### config.mk
export PLATFORM = asap7
export DESIGN_NAME = rf_scoreboard
export DESIGN_NICKNAME = d
export VERILOG_FILES = /design/src/rtl/rf_scoreboard.sv
export SDC_FILE = /design/constraint.sdc
export NUM_CORES = 2
export LEC_CHECK = 0
export ABC_AREA = 1
export BUFFER_PORTS_ARGS = -buffer_cell BUFx2_ASAP7_75t_R
export CAP_MARGIN = 20
export CORE_MARGIN = 1.2
export CORE_UTILIZATION = 40
export CORNER = BC
export CTS_CLUSTER_DIAMETER = 25
export DETAILED_ROUTE_END_ITERATION = 7
export PLACE_DENSITY = 0.58
export SLEW_MARGIN = 5
export SYNTH_ARGS = -nofsm -noshare
export SYNTH_HDL_FRONTEND = slang
export SYNTH_SLANG_ARGS = --single-unit
export TNS_END_PERCENT = 5
### constraint.sdc
# times in ps, capacitances in fF
create_clock -name clk -period 330 [get_ports clk]
set_clock_uncertainty 20 [all_clocks]
set_input_delay 49.5 -clock clk [delete_from_list [all_inputs] [get_ports clk]]
set_output_delay 49.5 -clock clk [all_outputs]
set_load 3 [all_outputs]
### src/rtl/rf_scoreboard.sv
// rf_scoreboard
//   Parametrised register file with a pending-write scoreboard, used between
//   decode and writeback. Decode marks a destination pending at issue and
//   writeback clears it. Hazard logic reads the per-operand pending flags and
//   the outstanding-write count straight from this block.
//
// Parameters
//   DATA_W    register width in bits
//   ADDR_W    address width; the file holds 2**ADDR_W entries
//   ZERO_REG  1: entry 0 always reads 0, ignores writes, is never pending
//
// Ports
//   clk            rising-edge clock for all state
//   rst            synchronous active-high reset: clears data, pending bits, count
//   RegWrite       writeback enable
//   RD_Address     writeback destination
//   RDdata         writeback data (also bypassed to the read ports)
//   Issue_Valid    decode issues an instruction that writes Issue_Address
//   Issue_Address  destination to mark pending
//   RS_Address     read port A address
//   RT_Address     read port B address
//   RSdata/RTdata  combinational read data
//   RS_Pending     port A register has an outstanding write
//   RT_Pending     port B register has an outstanding write
//   Pending_Count  registered number of set pending bits
module rf_scoreboard #(
  parameter int DATA_W   = 32,
  parameter int ADDR_W   = 5,
  parameter bit ZERO_REG = 1'b1
) (
  input  logic              clk,
  input  logic              rst,
  input  logic              RegWrite,
  input  logic [ADDR_W-1:0] RD_Address,
  input  logic [DATA_W-1:0] RDdata,
  input  logic              Issue_Valid,
  input  logic [ADDR_W-1:0] Issue_Address,
  input  logic [ADDR_W-1:0] RS_Address,
  input  logic [ADDR_W-1:0] RT_Address,
  output logic [DATA_W-1:0] RSdata,
  output logic [DATA_W-1:0] RTdata,
  output logic              RS_Pending,
  output logic              RT_Pending,
  output logic [ADDR_W:0]   Pending_Count
);

  localparam int DEPTH = 2 ** ADDR_W;
  localparam int CNT_W = ADDR_W + 1;

  logic [DATA_W-1:0] data_q [DEPTH];
  logic [DEPTH-1:0]  pend_q, pend_d;
  logic [CNT_W-1:0]  count_q, count_d;

  logic we_ok, iss_ok;
  logic set_evt, clr_evt;

  // Entry 0 is read-only (and never pending) when the zero register is enabled.
  function automatic logic writable(input logic [ADDR_W-1:0] a);
    return !(ZERO_REG && (a == '0));
  endfunction

  assign we_ok  = RegWrite    && writable(RD_Address);
  assign iss_ok = Issue_Valid && writable(Issue_Address);

  // Next-state of the scoreboard. The issue mark is applied after the
  // writeback clear so that a same-address issue wins: the newer producer is
  // still outstanding.
  always_comb begin
    pend_d = pend_q;
    if (we_ok)  pend_d[RD_Address]    = 1'b0;
    if (iss_ok) pend_d[Issue_Address] = 1'b1;

    // The count tracks only real bit transitions: re-issuing a pending
    // register or writing a non-pending one leaves it unchanged.
    set_evt = iss_ok && !pend_q[Issue_Address];
    clr_evt = we_ok && pend_q[RD_Address] &&
              !(iss_ok && (Issue_Address == RD_Address));
    count_d = count_q + CNT_W'(set_evt) - CNT_W'(clr_evt);
  end

  // NOTE: the data array is cleared by reset because reset-to-zero register
  // contents are architecturally visible here; this forces it into flops
  // rather than a RAM macro.
  always_ff @(posedge clk) begin
    if (rst) begin
      for (int i = 0; i < DEPTH; i++) data_q[i] <= '0;
      pend_q  <= '0;
      count_q <= '0;
    end else begin
      if (we_ok) data_q[RD_Address] <= RDdata;
      pend_q  <= pend_d;
      count_q <= count_d;
    end
  end

  // Read ports: zero register first, then write-through bypass, then storage.
  // The bypass is purely combinational, so it also applies during reset.
  assign RSdata = !writable(RS_Address)                     ? '0     :
                  (RegWrite && (RD_Address == RS_Address))  ? RDdata :
                                                              data_q[RS_Address];
  assign RTdata = !writable(RT_Address)                     ? '0     :
                  (RegWrite && (RD_Address == RT_Address))  ? RDdata :
                                                              data_q[RT_Address];

  // A pending flag is hidden while the register is being written back this
  // cycle, unless the same register is also being re-issued.
  assign RS_Pending = writable(RS_Address) && pend_q[RS_Address] &&
                      !(RegWrite && (RD_Address == RS_Address) &&
                        !(Issue_Valid && (Issue_Address == RS_Address)));
  assign RT_Pending = writable(RT_Address) && pend_q[RT_Address] &&
                      !(RegWrite && (RD_Address == RT_Address) &&
                        !(Issue_Valid && (Issue_Address == RT_Address)));

  assign Pending_Count = count_q;

endmodule

==> impl.org <==
** Flow run
- Max-cap violations in this run came to 0.

** Floorplan
- Chip height :: 49.04 um
- Initial Util :: 0.4025
- Floorplan die width :: 49.04 um
- Die Outline Area :: 2405 sq um
- Boundary pin count :: 128
- Area of the core region :: 2162 sq um
- Site Rows :: 172

** Worst setup path
- Crit start category :: input pin
- Origin of the critical flop-to-flop path :: pend_q[27]
- Worst path required time :: 261 ps
- Setup slack on the worst flop-to-flop path :: 37 ps
- For the worst setup path, the data arrival time is 286 ps.
- Critical path type :: input pin to output pin
- STA classifies the critical path endpoint as an output pin.
- Reg2reg path depth :: 16
- Reg-to-reg endpoint :: Pending_Count[4]
- Along the worst path, the maximum fanout reaches 52.

** Power and ir drop
- For this design the static power due to leakage is 585.7 nW.
- Power comes to 0.01157 W.
- Power density over the cells :: 12,070 nW/um^2
- Largest vdd supply drop :: 6.765 mV

** Logic synthesis
- Synthesis inferred 1,029 register bits.
- Netlist area before placement :: 870.1 sq um
- Yosys warns :: 1
- Post-synth ARST share :: 0
- Syn_area_per_cell :: 0.1218 sq um
- Sequential fraction of the synthesis area :: 0.3449
- The number of nets handed over by synthesis was 7,203.
- Cell count after synthesis :: 7,146
- The synthesized netlist contains 43 unique library cells.
- Among all flip-flop cells after synthesis, the most frequent one is DFFHQNx1_ASAP7_75t_R.

** STA
- The worst pin sits at a relative slew slack of 0.4280.
- The tightest hold path in the finished design has a slack of 11.38 ps.
- Final hold violations :: 0
- Achievable clock frequency :: 2.809 GHz
- Final clock period utilization by the worst path :: 1.079
- In the post-route analysis, the smallest setup slack over all paths is -25.98 ps.
- Unrepaired setup endpoints after global routing :: yes
- Count of endpoints failing setup in the final report :: 66
- Pin slew with the least headroom to its limit :: 183.0 ps
- Summed over all failing endpoints, the final setup total negative slack is -757.0 ps.
- Subtracting the final worst setup slack from the clock period gives 356.0 ps.
- Final number of max-transition violations :: 0

** Cells and area
- Commonest non-fill, non-tap cell in the layout :: INVx1_ASAP7_75t_R
- P&R area growth vs syn :: 10.19%
- # nets final :: 7,433
- Ratio of cells with drive above 1 in the final layout :: 0.2730
- Antenna Cells :: 0
- Most used cells in the layout excluding fill and tap cells :: 1,141 x INVx1_ASAP7_75t_R, 1,027 x DFFHQNx1_ASAP7_75t_R, 919 x AO21x1_ASAP7_75t_R

** Clock tree
- The longest clock path from root to sink contains 3 buffers.
- Clock transition at path regs :: 19 ps
- TritonCTS built the clock tree.
- Clock root buffer :: BUFx16f_ASAP7_75t_R
- The H-tree was split into 2 levels.
- In this run, CTS created clock tree buffers numbering 56.
- Skew-Pair Late Insertion Delay :: 86 ps
- Clock tree synthesis found a total of 1,029 sinks.

** Global routing
- Entering global routing, the biggest net connects 63 pins.
- The via count of the first global-routing pass came to 63,580.
- For this run, the total global-route usage over all layers was measured as 0.1655.
- First-pass GRT wire length :: 46.85 mm
- Summed over all layers, the global routing overflow is 0.

** Drt
- After detailed routing, the number of vias per cell comes to 10.09.
- In this run the top signal layer used is M7.
- Routed wire length :: 35.38 mm
- The detailed router put a total of 11.60 mm of wire on M2.
- For this block, the via count after detailed routing is 79,180.
- Average wire per standard cell :: 4.506 um
- DRC Markers :: 0
- M3 WL post-DR :: 16.17 mm
- Summed over all nets, wire length on M4 after detailed routing comes to 6.586 mm.
- The first routing iteration left 1,903 violations.
- First-pass DRT Iterations :: 8
- Routed Antenna Nets :: 0

** Hold path
- Startpoint of the tightest hold check path :: RDdata[11]
- Worst hold path type :: input pin to register
- Number of cells on the worst hold path :: 4
- The path with the worst hold slack has its endpoint at data_q[3][11].

** Status
- The final reports fail on negative setup slack.
- Result of the run :: finished, violations left

** Placed design
- Final GP Congestion :: 0.6199
- Port Buf Inserts :: 127
- After legalization and detailed placement, the total HPWL measured 22.10 mm.
timing repair:
action	CTS	global route
hold buffers	117	0
endpoints found under the hold margin	1023	0
setup buffers	9	23
gates cloned	0	11
pin swaps	25	28
gates resized for setup	100	48
endpoints found under the setup margin	66	66
flip-flops by register name (all words and copies together) (netlist names):
register       cells
data_q           992
pend_q            31
Pending_Count      6
synth_stat cells, types with 74 or more instances:
library cell	count	share of area
OA21x2_ASAP7_75t_R	735	0.086
NOR2x1_ASAP7_75t_R	128	0.013
NAND2x1_ASAP7_75t_R	433	0.044
AOI221x1_ASAP7_75t_R	74	0.017
INVx1_ASAP7_75t_R	1154	0.058
AO32x1_ASAP7_75t_R	197	0.026
AOI21x1_ASAP7_75t_R	184	0.025
AO21x1_ASAP7_75t_R	923	0.093
OAI21x1_ASAP7_75t_R	101	0.014
DFFHQNx1_ASAP7_75t_R	1029	0.34
BUFx2_ASAP7_75t_R	710	0.059
AO22x1_ASAP7_75t_R	881	0.13
OA211x2_ASAP7_75t_R	121	0.016
AO221x1_ASAP7_75t_R	223	0.037
through the flow:
stage	cells	instance area, sq um	utilization	worst slack, ps
6_report	7851	958.7	0.4435	-25.98
4_1_cts	7817	952.5	0.4406	-25.55
3_3_place_gp	7589	907.6	0.4199	-22.06
2_1_floorplan	7146	870.1	-	16.84
5_1_grt	7851	958.7	0.4435	-23.67
3_5_place_dp	7589	907.6	0.4199	-21.39
worst max-delay path: stages:
cell,delay [ps]
BUFx12f_ASAP7_75t_R,11
BUFx3_ASAP7_75t_R,16
BUFx6f_ASAP7_75t_R,15
AO21x1_ASAP7_75t_R,35
AO21x1_ASAP7_75t_R,16
AO21x1_ASAP7_75t_R,14
OA21x2_ASAP7_75t_R,17
AOI21x1_ASAP7_75t_R,9
AOI221x1_ASAP7_75t_R,17
BUFx2_ASAP7_75t_R,23
power breakdown:
| part | leakage (nW) | switching [W] | internal (W) |
|---|---|---|---|
| Clock | 32.1 | 0.00189 | 0.00276 |
| Combinational | 384 | 0.00120 | 0.000926 |
| Sequential | 170 | 0.0000290 | 0.00476 |
worst max-delay path by stage:
| stage | startpoint | endpoint | slack (ps) | depth (start not counted) |
|---|---|---|---|---|
| 3_5_place_dp | RT_Address[1] | RTdata[29] | -21 | 12 |
| 2_1_floorplan | RD_Address[4] | Pending_Count[4] | 17 | 16 |
| 6_report | RS_Address[0] | RSdata[2] | -26 | 10 |
| 4_1_cts | pend_q[27] | RS_Pending | -26 | 9 |
| 3_3_place_gp | RT_Address[1] | RTdata[29] | -22 | 12 |
| 5_1_grt | data_q[27][12] | RSdata[12] | -24 | 10 |
cells by family (layout without fill, tap and decap cells):
kind of cell	after synthesis	in the layout	synth area share
AND/OR/NAND/NOR	693	693	0.07140
XOR/XNOR	25	25	0.004608
buffers and inverters	1934	2208	0.1254
AO/OA/AOI/OAI	3464	3464	0.4535
adder cells (fa/ha/maj)	1	1	0.0002346
flip-flops	1029	1029	0.3449
cell type report:
class,instances,area [sq um]
flip-flops and latches,1029,300.1
clock buffers,89,30.28
multi-input cells,4183,461.3
repair inverters,1,0.08748
fillers,10850,1203
well taps,431,12.57
clock inverters,13,2.304
inverters,1170,52.08
repair buffers,935,100.0
metal layers:
metal  vias up  GRT usage
M7           -          0
M6           6  0.0005583
M5          55    0.02726
M4         967    0.07820
M3        8601     0.3249
M2       43960     0.3775
M1       25590          -
Power figures use the tool's default switching activity.
